[src/rtl/wtch_time_tx.sv]
// -----------------------------------------------------------------------------
// wtch_time_tx : snapshots msec/sec/min/hour and streams "HH:MM:SS.CC\r\n" (Rev 1.0)
// Optional WTCH_AUTO_REPORT_EN: any change of sec while idle starts a report.
// -----------------------------------------------------------------------------
`timescale 1ns/1ps
`default_nettype none

module wtch_time_tx #(
  parameter int ADD_CRLF = 1
) (
  input  logic       clk,
  input  logic       rst,
  input  logic       req,
  input  logic [6:0] msec,
  input  logic [5:0] sec,
  input  logic [5:0] min,
  input  logic [4:0] hour,
  input  logic       tx_ready,
  output logic [7:0] tx_data,
  output logic       tx_valid,
  output logic       busy,
  output logic       done
);

  localparam int         FRAME_LEN = (ADD_CRLF != 0) ? 13 : 12;
  localparam logic [3:0] LAST_IDX  = 4'(FRAME_LEN - 1);

  typedef enum logic [1:0] {
    IDLE = 2'd0,
    LOAD = 2'd1,
    SEND = 2'd2,
    DONE = 2'd3
  } state_t;

  state_t     state, state_nxt;
  logic [3:0] idx, idx_nxt;
  logic [6:0] snap_cs;
  logic [5:0] snap_s, snap_m;
  logic [4:0] snap_h;
  logic [7:0] bcd_h, bcd_m, bcd_s, bcd_c;
  logic [7:0] cur_byte;
  logic       auto_req;
  logic       start;

  // Two BCD digits {tens, units}; anything above 99 is clamped to 99.
  function automatic logic [7:0] to_bcd(input logic [6:0] v);
    logic [6:0] sat;
    sat = (v > 7'd99) ? 7'd99 : v;
    return {4'(sat / 7'd10), 4'(sat % 7'd10)};
  endfunction

  function automatic logic [7:0] ascii(input logic [3:0] d);
    return {4'h3, d};
  endfunction

`ifdef WTCH_AUTO_REPORT_EN
  logic [5:0] sec_q;

  always_ff @(posedge clk or negedge rst) begin
    if (!rst) sec_q <= '0;
    else      sec_q <= sec;
  end

  assign auto_req = (sec != sec_q);
`else
  assign auto_req = 1'b0;
`endif

  assign start = req | auto_req;

  always_ff @(posedge clk or negedge rst) begin
    if (!rst) begin
      state   <= IDLE;
      idx     <= '0;
      snap_cs <= '0;
      snap_s  <= '0;
      snap_m  <= '0;
      snap_h  <= '0;
      bcd_h   <= '0;
      bcd_m   <= '0;
      bcd_s   <= '0;
      bcd_c   <= '0;
    end else begin
      state <= state_nxt;
      idx   <= idx_nxt;
      if (state == IDLE && start) begin
        snap_cs <= msec;
        snap_s  <= sec;
        snap_m  <= min;
        snap_h  <= hour;
      end
      if (state == LOAD) begin
        bcd_h <= to_bcd({2'b00, snap_h});
        bcd_m <= to_bcd({1'b0, snap_m});
        bcd_s <= to_bcd({1'b0, snap_s});
        bcd_c <= to_bcd(snap_cs);
      end
    end
  end

  always_comb begin
    cur_byte = 8'h00;
    case (idx)
      4'd0:    cur_byte = ascii(bcd_h[7:4]);
      4'd1:    cur_byte = ascii(bcd_h[3:0]);
      4'd2:    cur_byte = 8'h3A;
      4'd3:    cur_byte = ascii(bcd_m[7:4]);
      4'd4:    cur_byte = ascii(bcd_m[3:0]);
      4'd5:    cur_byte = 8'h3A;
      4'd6:    cur_byte = ascii(bcd_s[7:4]);
      4'd7:    cur_byte = ascii(bcd_s[3:0]);
      4'd8:    cur_byte = 8'h2E;
      4'd9:    cur_byte = ascii(bcd_c[7:4]);
      4'd10:   cur_byte = ascii(bcd_c[3:0]);
      4'd11:   cur_byte = (ADD_CRLF != 0) ? 8'h0D : 8'h0A;
      4'd12:   cur_byte = 8'h0A;
      default: cur_byte = 8'h00;
    endcase
  end

  always_comb begin
    state_nxt = state;
    idx_nxt   = idx;
    tx_valid  = 1'b0;
    tx_data   = 8'h00;
    busy      = 1'b1;
    done      = 1'b0;
    case (state)
      IDLE: begin
        busy = 1'b0;
        if (start) state_nxt = LOAD;
      end
      LOAD: begin
        idx_nxt   = '0;
        state_nxt = SEND;
      end
      SEND: begin
        tx_valid = 1'b1;
        tx_data  = cur_byte;
        if (tx_ready) begin
          if (idx == LAST_IDX) begin
            idx_nxt   = '0;
            state_nxt = DONE;
          end else begin
            idx_nxt = idx + 4'd1;
          end
        end
      end
      DONE: begin
        done      = 1'b1;
        state_nxt = IDLE;
      end
      default: state_nxt = IDLE;
    endcase
  end

endmodule

`default_nettype wire

[config.mk]
export PLATFORM = asap7
export DESIGN_NAME = wtch_time_tx
export DESIGN_NICKNAME = d
export VERILOG_FILES = /design/src/rtl/wtch_time_tx.sv
export SDC_FILE = /design/constraint.sdc
export NUM_CORES = 1
export LEC_CHECK = 0
export ABC_AREA = 0
export BUFFER_PORTS_ARGS = -buffer_cell BUFx2_ASAP7_75t_R
export CAP_MARGIN = 40
export CORE_AREA = 1 1 15.3 15.5
export CORNER = TC
export CTS_BUF_LIST = BUFx4_ASAP7_75t_R BUFx8_ASAP7_75t_R
export CTS_CLUSTER_SIZE = 30
export DETAILED_ROUTE_END_ITERATION = 8
export DIE_AREA = 0 0 16.3 16.5
export PLACE_DENSITY = 0.53
export SYNTH_ARGS = -nofsm -noshare
export SYNTH_HDL_FRONTEND = slang
export SYNTH_SLANG_ARGS = --single-unit
[constraint.sdc]
# times in ps, capacitances in fF
create_clock -name clk -period 250 [get_ports clk]
set_input_delay 12.5 -clock clk [delete_from_list [all_inputs] [get_ports clk]]
set_output_delay 12.5 -clock clk [all_outputs]
set_load 1 [all_outputs]
### After elaboration in Yosys (flattened, before gate mapping)

Cells that the tools add are included.

* register bits after elaboration: 62
* bits of input ports: 28
* output and inout port bits: 11

* $add $sub $neg: 1
* div/mod/pow operators: 8
* $lt $le $gt $ge: 1
* equality and inequality tests: 18
* muxes and demuxes: 13
* reduce and logical (&&, ||, !) cells: 7

Operator list (number)
* 6-bit one-hot mux with 12 select lines: 1
* 4-bit == test (second input constant): 5
* 4-bit by 3-bit == test with 1-bit output (second input constant): 4
* 6-bit by 4-bit divider with 7-bit output (second input constant): 2
* 6-bit by 4-bit remainder unit with 7-bit output (second input constant): 2
* 4-bit by 2-bit == test with 1-bit output (second input constant): 2
* 4-bit 2-to-1 mux: 2
* 8-bit 2-to-1 mux: 1
* 2-bit one-hot mux with 4 select lines: 1
* 4-bit one-hot mux with 2 select lines: 1
* 5-bit by 4-bit divider with 7-bit output (second input constant): 1
* 7-bit by 4-bit divider with 7-bit output (second input constant): 1
* 7-bit > comparator (second input constant): 1
* 5-bit by 4-bit remainder unit with 7-bit output (second input constant): 1
* 7-bit by 4-bit remainder unit with 7-bit output (second input constant): 1
* 7-bit 2-to-1 mux: 1
* 2-bit 2-to-1 mux: 3
* 2-bit != test (second input constant): 3
* 4-bit by 1-bit adder with 4-bit output (second input constant): 1
* 2-bit == test (second input constant): 2
* 4-bit by 1-bit == test with 1-bit output (second input constant): 1
* 4-bit zero test: 1
* 1-bit 2-to-1 mux: 3
* 3-bit AND reduction: 1
* other kinds (6): 6

### Depth between registers and ports, before layout

Gate-level depths: netlist of run 1.

* word-level depth: 4
* mapped depth: 8
* mapped depth without buffers: 6

### Worst setup path before layout of run 1

OpenSTA, ideal clock, no wires.

* path type: register to register
* from: register snap_s[3]
* to: register bcd_s[3]
* library setup time: 27.8 ps
* arrival: 242.1 ps
* required time: 222.2 ps
* setup slack: -19.9 ps
* stages on the path, launching flop included: 7
* path buffers: 0
* path through: DFFASRHQNx1 -> INVx1 -> AND2x2 -> OR4x1 -> OA211x2 -> OR3x1 -> OAI21x1

* word-level cells in the longest chain between the ends: 1

Ends and longest elaborated chain
* start, declared: RTL line 38 `logic [5:0] snap_s, snap_m;`
* start signal, assigned: RTL line 76 `snap_s <= '0;`
* start signal, assigned: RTL line 88 `snap_s <= sec;`
* 6-bit by 4-bit remainder unit with 7-bit output: RTL line 49 `return {4'(sat / 7'd10), 4'(sat % 7'd10)};`
* end signal, assigned: RTL line 95 `bcd_s <= to_bcd({1'b0, snap_s});`
* end, declared: RTL line 40 `logic [7:0] bcd_h, bcd_m, bcd_s, bcd_c;`

Every way passes these cells.
A chain may end at the register's enable or synchronous reset.

### Final worst setup path of run 1

* from: register idx[1]
* to: output tx_data[1]

* word-level cells in the longest chain between the ends: 4
* elaborated cells on any way between the ends: 16
* those cells by class: eq/ne (12); mux (2); reduce/logical (2)

Ends and longest elaborated chain
* start, declared: RTL line 36 `logic [3:0] idx, idx_nxt;`
* start signal, assigned: RTL line 85 `idx <= idx_nxt;`
* 4-bit by 3-bit == test with 1-bit output / 4-bit by 2-bit == test with 1-bit output (equally long branches): RTL line 103 `case (idx)`
* 2-bit OR reduction (no line)
* 6-bit one-hot mux with 12 select lines *: RTL line 103
* 8-bit 2-to-1 mux *: RTL line 128 `case (state)`
* end, declared: RTL line 19 `output logic [7:0] tx_data,`

Every way passes the cells marked *; elsewhere a longest branch is shown, timed or not.

==> impl_metrics.csv, run 1 <==
group,metric,value,unit
outcome,outcome,"finished, violations left",
outcome,violations,"setup timing",
die,core,204,sq um
synth,ys_seq_area_share,36.5,%
finish,final_nets,749,
grt,use_m2,14.8,%
finish,finish.utilization,41.4,%
drt,drtPass1Iterations,4,
sta,worst_slack,-73.6,ps
drt,wire_per_inst,1.62,microns
placement,place_congestion,0.548,
setup_path,crit_path_top_delay_cell,"DFFASRHQNx1",
grt,grt_overflow,0,
clock_network,insertion_delay,63,ps
clock_network,clk_pin_slew,22,ps
synth,yosys_warnings,1,
drt,wl_m3,661,microns
setup_path,crit_top_cell,"AND2x2",
setup_path,startpoint,"idx[1]",
sta,fin_crit,324,ps
setup_path,critical_path.max_fanout,5,
drt,drcViolationCount,0,
drt,wl_m4,70,microns
sta,slew_violations,0,
finish,area_growth,40.2,%
placement,io_buffers,36,
drt,vias,5103,
placement,placedInstanceArea,74.1,sq um
synth,ys_seq_elements,58,
sta,post-route-period-util,129,%
setup_path,cp_data_required_time,238,ps
power,power_density,28900,nW/um^2
sta,fmax,3090,MHz
grt,grt_use_m4,1.49,%
finish,antenna_cells,0,
grt,grt_pass1_wl,2190,microns
drt,postRouteAntennaNets,0,
setup_path,critPathLaunchType,"register",
power,cellLeakagePower,0.0686,uW
die,num_rows,53,
placement,post-dp-hpwl,978,microns
clock_network,h-tree-depth,3,
finish,fill_cells,1038,
finish,final_common_cell,"BUFx2",
die,initial_core_util,29.6,%
setup_path,end_kind,"output pin",
die,pin_count,39,
sta,worst_pin_slew,91.4,ps
drt,drt_iter0_markers,118,
setup_path,reg2reg_from,"snap_cs[3]",
power,ir_drop,5.08,mV
sta,finClkSkew,4.09,ps
synth,synth_top_area_share,36.5,%
sta,relSlewSlack,71.4,%
finish,final_layout_size_suffix_gt1_share,47.8,%
sta,hold_viol,0,
min_path,min_path_type,"in -> async",
synth,netlist_instances,467,
placement,dp_slack,-7.44,ps
setup_path,cpLargestDelayFamily,"simple AND/OR/NAND/NOR gates",
die,dieArea,269,sq um
setup_path,crit_type,"reg -> out",
grt,m3_usage,12.3,%
grt,grt_pass1_vias,4732,
clock_network,cts_tree,"done",
die,die_h,16.5,microns
grt,track_usage,6.29,%
drt,post_drt_via_cell_ratio,6.13,
setup_path,worstPathArrival,311,ps
sta,rsz0062_at_grt,"yes",
die,die_w,16.3,microns
clock_network,cts-root-buf,"BUFx4",
finish,final_design_area_no_fill,84.5,sq um
clock_network,cts_made_buffers,9,
synth,syn_avg_cell_area,0.129,sq um
drt,m2_length,575,microns
synth,synth_ff_type,"DFFASRHQNx1",
grt,grt.busiest_layer,"M2",
setup_path,critPathBufInv,2,
synth,synth_top_cell_by_area,"DFFASRHQNx1",
synth,synthTopCellsByArea,"DFFASRHQNx1 (36%), AO21x1 (8.3%), NOR2x1 (5.4%), OR3x1 (4.2%), NAND2x1 (4.1%)",
flow_run,drv_cap,0,
clock_network,cts.sinks,58,
setup_path,max_stage_delay,69,ps
setup_path,crit_path_cell_trace,"BUFx6f, OR2x2, OR2x6, OAI22x1, AND2x2, OR4x1, AND2x2, BUFx3",
grt,grt_max_degree,40,
clock_network,cts_buffer_depth,2,
synth,synth_cell_types,40,
drt,drt_wl_total,1350,microns
synth,syn_area,60.3,sq um
sta,setup_viol,13,
sta,hold_ws,2.64,ps
synth,async_reset_ff_share,100,%
finish,mostFrequentLayoutCells,"BUFx2 (106), BUFx3 (90), DFFASRHQNx1 (58), TIEHIx1 (58), AO21x1 (56)",
==> worst paths after layout <==
| check | cells after the start | to | slack (ps) |
|---|---|---|---|
| hold reg to reg | 1 | bcd_s[5] | 58 |
| hold / removal | 4 | snap_h[2] | 3 |
| max in group asynchronous | 4 | snap_s[4] | 209 |
| min in group clk | 4 | snap_cs[6] | 4 |
| setup / recovery | 8 | tx_data[1] | -74 |
| setup reg to reg | 6 | bcd_c[1] | -9 |
==> state kept, by name, summed over array words and instances, names as in the netlist <==
| register | count |
|---|---|
| bcd_h | 6 |
| bcd_c | 8 |
| bcd_m | 7 |
| snap_s | 6 |
| snap_m | 6 |
| bcd_s | 7 |
| snap_cs | 7 |
| state | 2 |
| idx | 4 |
| snap_h | 5 |
==> worst register-to-register path, stage by stage (launching register included) <==
cell and delay (ps):
DFFASRHQNx1 66, BUFx6f 30, OR3x1 33, OA21x2 18
OA33x2 34, OA211x2 40, OA211x2 32
==> final cells by class <==
class	instances	area (sq um)	area share, %
clock inverter	6	0.496	0.587
timing repair buffer	223	19.7	23.3
timing repair inverter	1	0.0875	0.104
multi-input combinational	324	33.2	39.3
sequential	58	22.0	26.0
clock buffer	10	1.09	1.29
inverter	44	2.23	2.64
tap	106	3.09	3.66
tie	60	2.62	3.11
==> synth_stat cells, drive strengths merged (3+ instances only) <==
cell and count:
AND2 25, AND3 22, AND4 6, AO21 57
AO22 3, AO221 10, AO32 3, AOI21 15
BUF 39, DFFASRHQN 58, INV 44, MAJ 5
NAND2 28, NOR2 37, OA21 24, OA211 20
OAI21 7, OAI22 6, OR2 5, OR3 29
OR4 8, XNOR2 4
==> where the power goes <==
part	switching [uW]	internal, uW
registers	128	463
logic	732	917
clock network	115	88.5
total	975	1470
==> metal layers <==
layer,vias up,share of wire (%)
M1,2074,-
M2,2795,43
M3,193,49
M4,41,5.2
M5,0,2.9
M6,0,0
M7,-,0
==> logic make-up (layout without fill, tap and decap cells) <==
group / Yosys count / in the layout / share of synthesized area [%]
AND/OR/NAND/NOR: 163 / 163 / 24.3
adder cells (fa/ha/maj): 5 / 5 / 1.09
XOR/XNOR: 5 / 5 / 1.33
AO/OA/AOI/OAI: 151 / 151 / 27.1
flip-flops: 58 / 58 / 36.5
other: 2 / 60 / 0.145
buffers and inverters: 83 / 284 / 9.53
==> through the flow <==
stage | cells | TNS (ps) | total power, uW
finish | 832 | -348 | 2440
global route | 832 | -523 | 2540
CTS | 816 | -392 | 2370
detailed placement | 718 | -58.8 | 2100
global placement | 718 | -44.1 | 2090
floorplan | 525 | -16.8 | 1740
==> repair_timing <==
item                       in CTS  in global routing
setup endpoints to repair      16                 19
hold buffers                   72                  4
hold endpoints to repair       45                  4
resized for setup              12                 22
setup buffers                   8                 12
pin swaps                      10                 16
gates cloned                    2                  0
Note: power is estimated with default switching activity, not from simulation.
==> inputs of run 2 (changes only) <==
Settings changed: BUFFER_PORTS_ARGS -buffer_cell BUFx2_ASAP7_75t_R to -buffer_cell BUFx3_ASAP7_75t_R.
==> run 2 against run 1 <==
- the run still ends with setup timing unresolved
- clock power down 5%
- via count fell by 0.94%
- global-route usage increased by 0.15 points
- highest routed layer unchanged
- core utilization decreased by 0.71 points
- sequential share of layout area rose by 0.45 points
- maximum frequency is 0.53% higher
==> impl_metrics.csv, run 2 (same netlist as run 1, synthesis figures left out) <==
group,metric,value,unit
finish,mostFrequentLayoutCells,"BUFx3 (120), BUFx2 (78), DFFASRHQNx1 (58), TIEHIx1 (58), AO21x1 (56)",
finish,seq_area,22.0,sq um
clock_network,h-tree-depth,3,
setup_path,cpLargestDelayFamily,"flip-flops",
outcome,outcome,"finished, violations left",
sta,slew_violations,0,
die,dieArea,269,sq um
die,core,204,sq um
setup_path,critical_path.max_fanout,5,
die,initial_core_util,29.6,%
clock_network,cts.sinks,58,
drt,vias,5055,
setup_path,crit_type,"reg -> out",
finish,multi_input_area,32.8,sq um
sta,worst_slack,-71.9,ps
sta,worst_pin_slew,129,ps
drt,drtPass1Iterations,4,
clock_network,clk_pin_slew,23,ps
die,pin_count,39,
drt,postRouteAntennaNets,0,
placement,post-dp-hpwl,966,microns
clock_network,cts_tree,"done",
power,power_density,28600,nW/um^2
finish,final_nets,741,
sta,rsz0062_at_grt,"yes",
grt,grt_max_degree,34,
sta,hold_ws,6.62,ps
die,die_w,16.3,microns
power,ir_drop,5.05,mV
drt,post_drt_via_cell_ratio,6.13,
grt,track_usage,6.44,%
clock_network,cts_made_buffers,9,
sta,hold_viol,0,
grt,grt_overflow,0,
sta,fin_crit,322,ps
sta,fin_tns_setup,-361,ps
finish,area_growth,37.8,%
sta,finClkSkew,4.32,ps
grt,grt_pass1_wl,2260,microns
drt,wire_per_inst,1.64,microns
finish,final_layout_size_suffix_gt1_share,46.7,%
sta,fmax,3110,MHz
setup_path,critPathLaunchType,"register",
sta,relSlewSlack,59.7,%
placement,io_buffers,36,
finish,fill_cells,1035,
setup_path,crit_path_cell_trace,"BUFx6f, OR2x2, OR2x2, BUFx6f, OAI22x1, OA21x2, OA21x2, BUFx3",
clock_network,cts-root-buf,"BUFx4",
clock_network,insertion_delay,63,ps
placement,place_congestion,0.551,
finish,largest-register,"bcd_c",
finish,antenna_cells,0,
outcome,violations,"setup timing",
setup_path,worstPathArrival,309,ps
setup_path,critPathBufInv,3,
power,cellLeakagePower,0.0669,uW
setup_path,crit_path_top_delay_cell,"DFFASRHQNx1",
flow_run,drv_cap,0,
drt,drcViolationCount,0,
sta,post-route-period-util,129,%
min_path,min_path_type,"in -> async",
grt,grt_pass1_vias,4870,
setup_path,end_kind,"output pin",
finish,final_common_cell,"BUFx3",
clock_network,cts_buffer_depth,2,
die,die_h,16.5,microns
drt,drt_wl_total,1350,microns
sta,setup_viol,12,
drt,drt_iter0_markers,159,
die,num_rows,53,
setup_path,cp_data_required_time,238,ps
finish,largest_reg_flops,8,
setup_path,max_stage_delay,71,ps
[run 2: cell types whose count changed in the layout (fill, tap and decap cells not counted), moves of 2 or more]
cell,delta
INVx4,-2
AND2x2,+2
NAND2x2,-2
BUFx6f,-7
BUFx3,+30
AND2x4,-2
NAND2x1,+2
BUFx2,-28
[run 2: final timing paths]
kind                                  from          to  slack [ps]  depth (start not counted)
max in group asynchronous              rst   snap_h[3]         137                          5
worst min register to register    bcd_s[6]    bcd_s[6]          57                          1
min in group clk                       req      idx[2]          14                          5
worst max-delay path                idx[1]  tx_data[3]         -72                          8
worst min-delay path                   rst    bcd_s[5]           7                          4
worst max register to register  snap_cs[4]    bcd_c[1]         -17                          6
[run 2: area by class of cell]
type | count | area share [%]
sequential | 58 | 26.5
inverter | 44 | 2.65
multi-input combinational | 324 | 39.5
timing repair buffer | 216 | 22.7
tap | 106 | 3.72
clock inverter | 7 | 0.649
tie | 60 | 3.16
clock buffer | 9 | 1.11
[run 2: metal layers]
layer	wire [microns]	global-route usage, %	vias up	part of all wire (%)
M1	-	-	2058	-
M2	569	15.2	2748	42
M3	651	12.8	211	48
M4	94	1.71	38	7.0
M5	35	1.71	0	2.6
M6	0	0.0235	0	0
M7	0	0.0215	-	0
[run 2: report_power, final]
group	total (uW)	leakage (uW)	switching, uW	internal [uW]
clock	193	0.00166	117	76.3
sequential	589	0.0100	126	463
combinational	1600	0.0553	716	879
[run 2: through the flow]
| step | area [sq um] | setup slack [ps] | total power [uW] | util (%) | instances |
|---|---|---|---|---|---|
| 6_report | 83.1 | -71.9 | 2380 | 40.7 | 824 |
| 5_1_grt | 83.1 | -86.4 | 2480 | 40.7 | 824 |
| 4_1_cts | 82.2 | -75.0 | 2350 | 40.3 | 818 |
| 3_5_place_dp | 73.8 | -9.74 | 2090 | 36.2 | 714 |
| 3_3_place_gp | 73.8 | -7.05 | 2080 | 36.2 | 714 |
| 2_1_floorplan | 62.9 | -10.5 | 1740 | - | 525 |
[run 2: repair_timing]
item,CTS,global route
setup endpoints to repair,13,19
cloned,1,0
hold buffers,76,2
hold endpoints to repair,87,2
resized for setup,9,7
pin swaps,18,7
setup buffers,11,4
[run 2: worst register-to-register path, delay by kind of cell, from the launching register on]
kind | cells | stage delay (ps)
compound gates | 3 | 88
flops | 1 | 79
simple gates | 2 | 61
buf+inv | 1 | 32
==> inputs of run 3 (changes only) <==
Settings changed: PLACE_DENSITY 0.53 to not set.
==> run 3 against run 2 <==
- the flow still finishes with violations (setup timing)
- critical path depth unchanged
- hold slack got worse by 3.4 ps
- combinational power up 7%
- register-to-register slack better by 4 ps
- first-iteration DRC count decreased by 6.9%
- final cell count grew 1.8%
- core utilization rose by 1.8 points
- setup slack gained 0.24 ps
- flip-flop and latch count unchanged
- sequential share of layout area fell by 1.1 points
- largest cell class unchanged
==> impl_metrics.csv, run 3 (same netlist as run 1, synthesis figures left out) <==
group,metric,value,unit
outcome,outcome,"finished, violations left",
outcome,violations,"setup timing",
power,cellLeakagePower,0.0734,uW
clock_network,cts_made_buffers,9,
clock_network,cts_buffer_depth,2,
placement,post-dp-hpwl,982,microns
die,die_h,16.5,microns
power,power_density,29400,nW/um^2
die,num_rows,53,
sta,slew_violations,0,
die,pin_count,39,
clock_network,cts_tree,"done",
drt,wire_per_inst,1.67,microns
grt,grt_max_degree,44,
sta,post-route-period-util,129,%
finish,antenna_cells,0,
clock_network,cts.sinks,58,
sta,worst_slack,-71.6,ps
min_path,min_path_type,"in -> reg",
drt,drcViolationCount,0,
finish,seq_area,22.0,sq um
min_path,holdCritStartpoint,"msec[2]",
drt,vias,5241,
finish,mostFrequentLayoutCells,"BUFx3 (121), BUFx2 (73), DFFASRHQNx1 (58), TIEHIx1 (58), AO21x1 (57)",
setup_path,startpoint,"idx[1]",
sta,fmax,3110,MHz
setup_path,crit_path_cell_trace,"BUFx6f, OR2x2, OR2x2, BUFx6f, OAI22x1, OA21x2, OA21x2, BUFx3",
drt,drt_iter0_markers,148,
finish,largest-register,"bcd_c",
die,dieArea,269,sq um
finish,final_nets,756,
placement,place_congestion,0.555,
clock_network,insertion_delay,62,ps
finish,final_common_cell,"BUFx3",
grt,grt_pass1_vias,4725,
sta,relSlewSlack,39.3,%
setup_path,max_stage_delay,71,ps
grt,track_usage,6.21,%
finish,multi_input_area,33.2,sq um
setup_path,end_kind,"output pin",
clock_network,h-tree-depth,3,
finish,largest_reg_flops,8,
die,core,204,sq um
finish,fill_cells,1030,
drt,postRouteAntennaNets,0,
setup_path,cp_data_required_time,238,ps
setup_path,reg2reg_from,"snap_cs[4]",
finish,final_layout_size_suffix_gt1_share,49.0,%
setup_path,crit_path_top_delay_cell,"DFFASRHQNx1",
sta,finClkSkew,3.98,ps
finish,area_growth,43.7,%
drt,drt_wl_total,1400,microns
sta,worst_pin_slew,194,ps
drt,drtPass1Iterations,4,
flow_run,drv_cap,0,
power,ir_drop,5.27,mV
setup_path,critPathLaunchType,"register",
finish,final_design_area_no_fill,86.7,sq um
grt,grt_pass1_wl,2200,microns
sta,setup_viol,28,
clock_network,cts-root-buf,"BUFx4",
setup_path,worstPathArrival,309,ps
grt,grt_overflow,0,
setup_path,critical_path.max_fanout,4,
clock_network,clk_pin_slew,21,ps
die,die_w,16.3,microns
sta,fin_crit,322,ps
die,initial_core_util,29.6,%
drt,post_drt_via_cell_ratio,6.25,
placement,placedInstanceArea,73.9,sq um
finish,finish.utilization,42.5,%
sta,rsz0062_at_grt,"yes",
setup_path,crit_type,"reg -> out",
sta,hold_viol,0,
placement,io_buffers,36,
run 3: changes by cell type in the layout (fill, tap and decap cells not counted), sizes merged:
cell / before / now
BUF: 225 / 244
INV: 51 / 47
run 3: per-layer routing:
layer / track usage, % / wire length, microns / vias to the layer above
M7: 0 / 0 / -
M5: 1.68 / 31 / 0
M1: - / - / 2088
M2: 14.5 / 548 / 2881
M3: 12.6 / 726 / 236
M6: 0 / 0 / 0
M4: 1.47 / 95 / 36
run 3: where the power goes:
part | leakage (uW) | internal [uW] | switching [uW]
combinational | 0.0610 | 973 | 742
sequential | 0.0100 | 463 | 140
clock | 0.00231 | 123 | 105
run 3: final timing paths:
path | cells after the start | to | slack (ps)
max | 8 | tx_data[3] | -72
min | 4 | snap_cs[2] | 3
max reg2reg | 6 | bcd_c[1] | -13
min reg2reg | 1 | bcd_c[0] | 59
max in group asynchronous | 5 | snap_cs[2] | 162
min in group asynchronous | 5 | bcd_h[3] | 17
run 3: area by class of cell:
cell class                 instances  area share, %
clock buffer                      13           1.87
tie                               60           3.03
inverter                          44           2.59
multi-input combinational        324           38.3
clock inverter                     3          0.286
timing repair buffer             231           24.9
sequential                        58           25.4
tap                              106           3.57
run 3: critical path: cells and delay by family (launching register included):
kind	cells	cell delay [ps]
buffers and inverters	3	65
and+or+nand+nor	2	54
AOI/OAI and AO/OA	3	56
DFF	1	71
run 3: stage by stage:
step | setup WS (ps) | setup TNS (ps) | std cells | total power, uW | hold WS, ps
floorplan | -10.5 | -16.8 | 525 | 1740 | -8.66
global placement | -4.60 | -18.6 | 712 | 2070 | 35.9
detailed placement | -7.30 | -42.9 | 712 | 2090 | 35.9
CTS | -72.9 | -417 | 811 | 2410 | 0.116
global route | -83.0 | -803 | 839 | 2640 | 0.311
finish | -71.6 | -487 | 839 | 2550 | 3.19
run 3: what timing repair did:
action                                  CTS  global route
endpoints found under the hold margin    85             7
hold buffers                             68             7
gates cloned                              0             5
pin swaps                                17            19
resized for setup                        13            29
setup buffers                            15            18
endpoints found under the setup margin   16            22
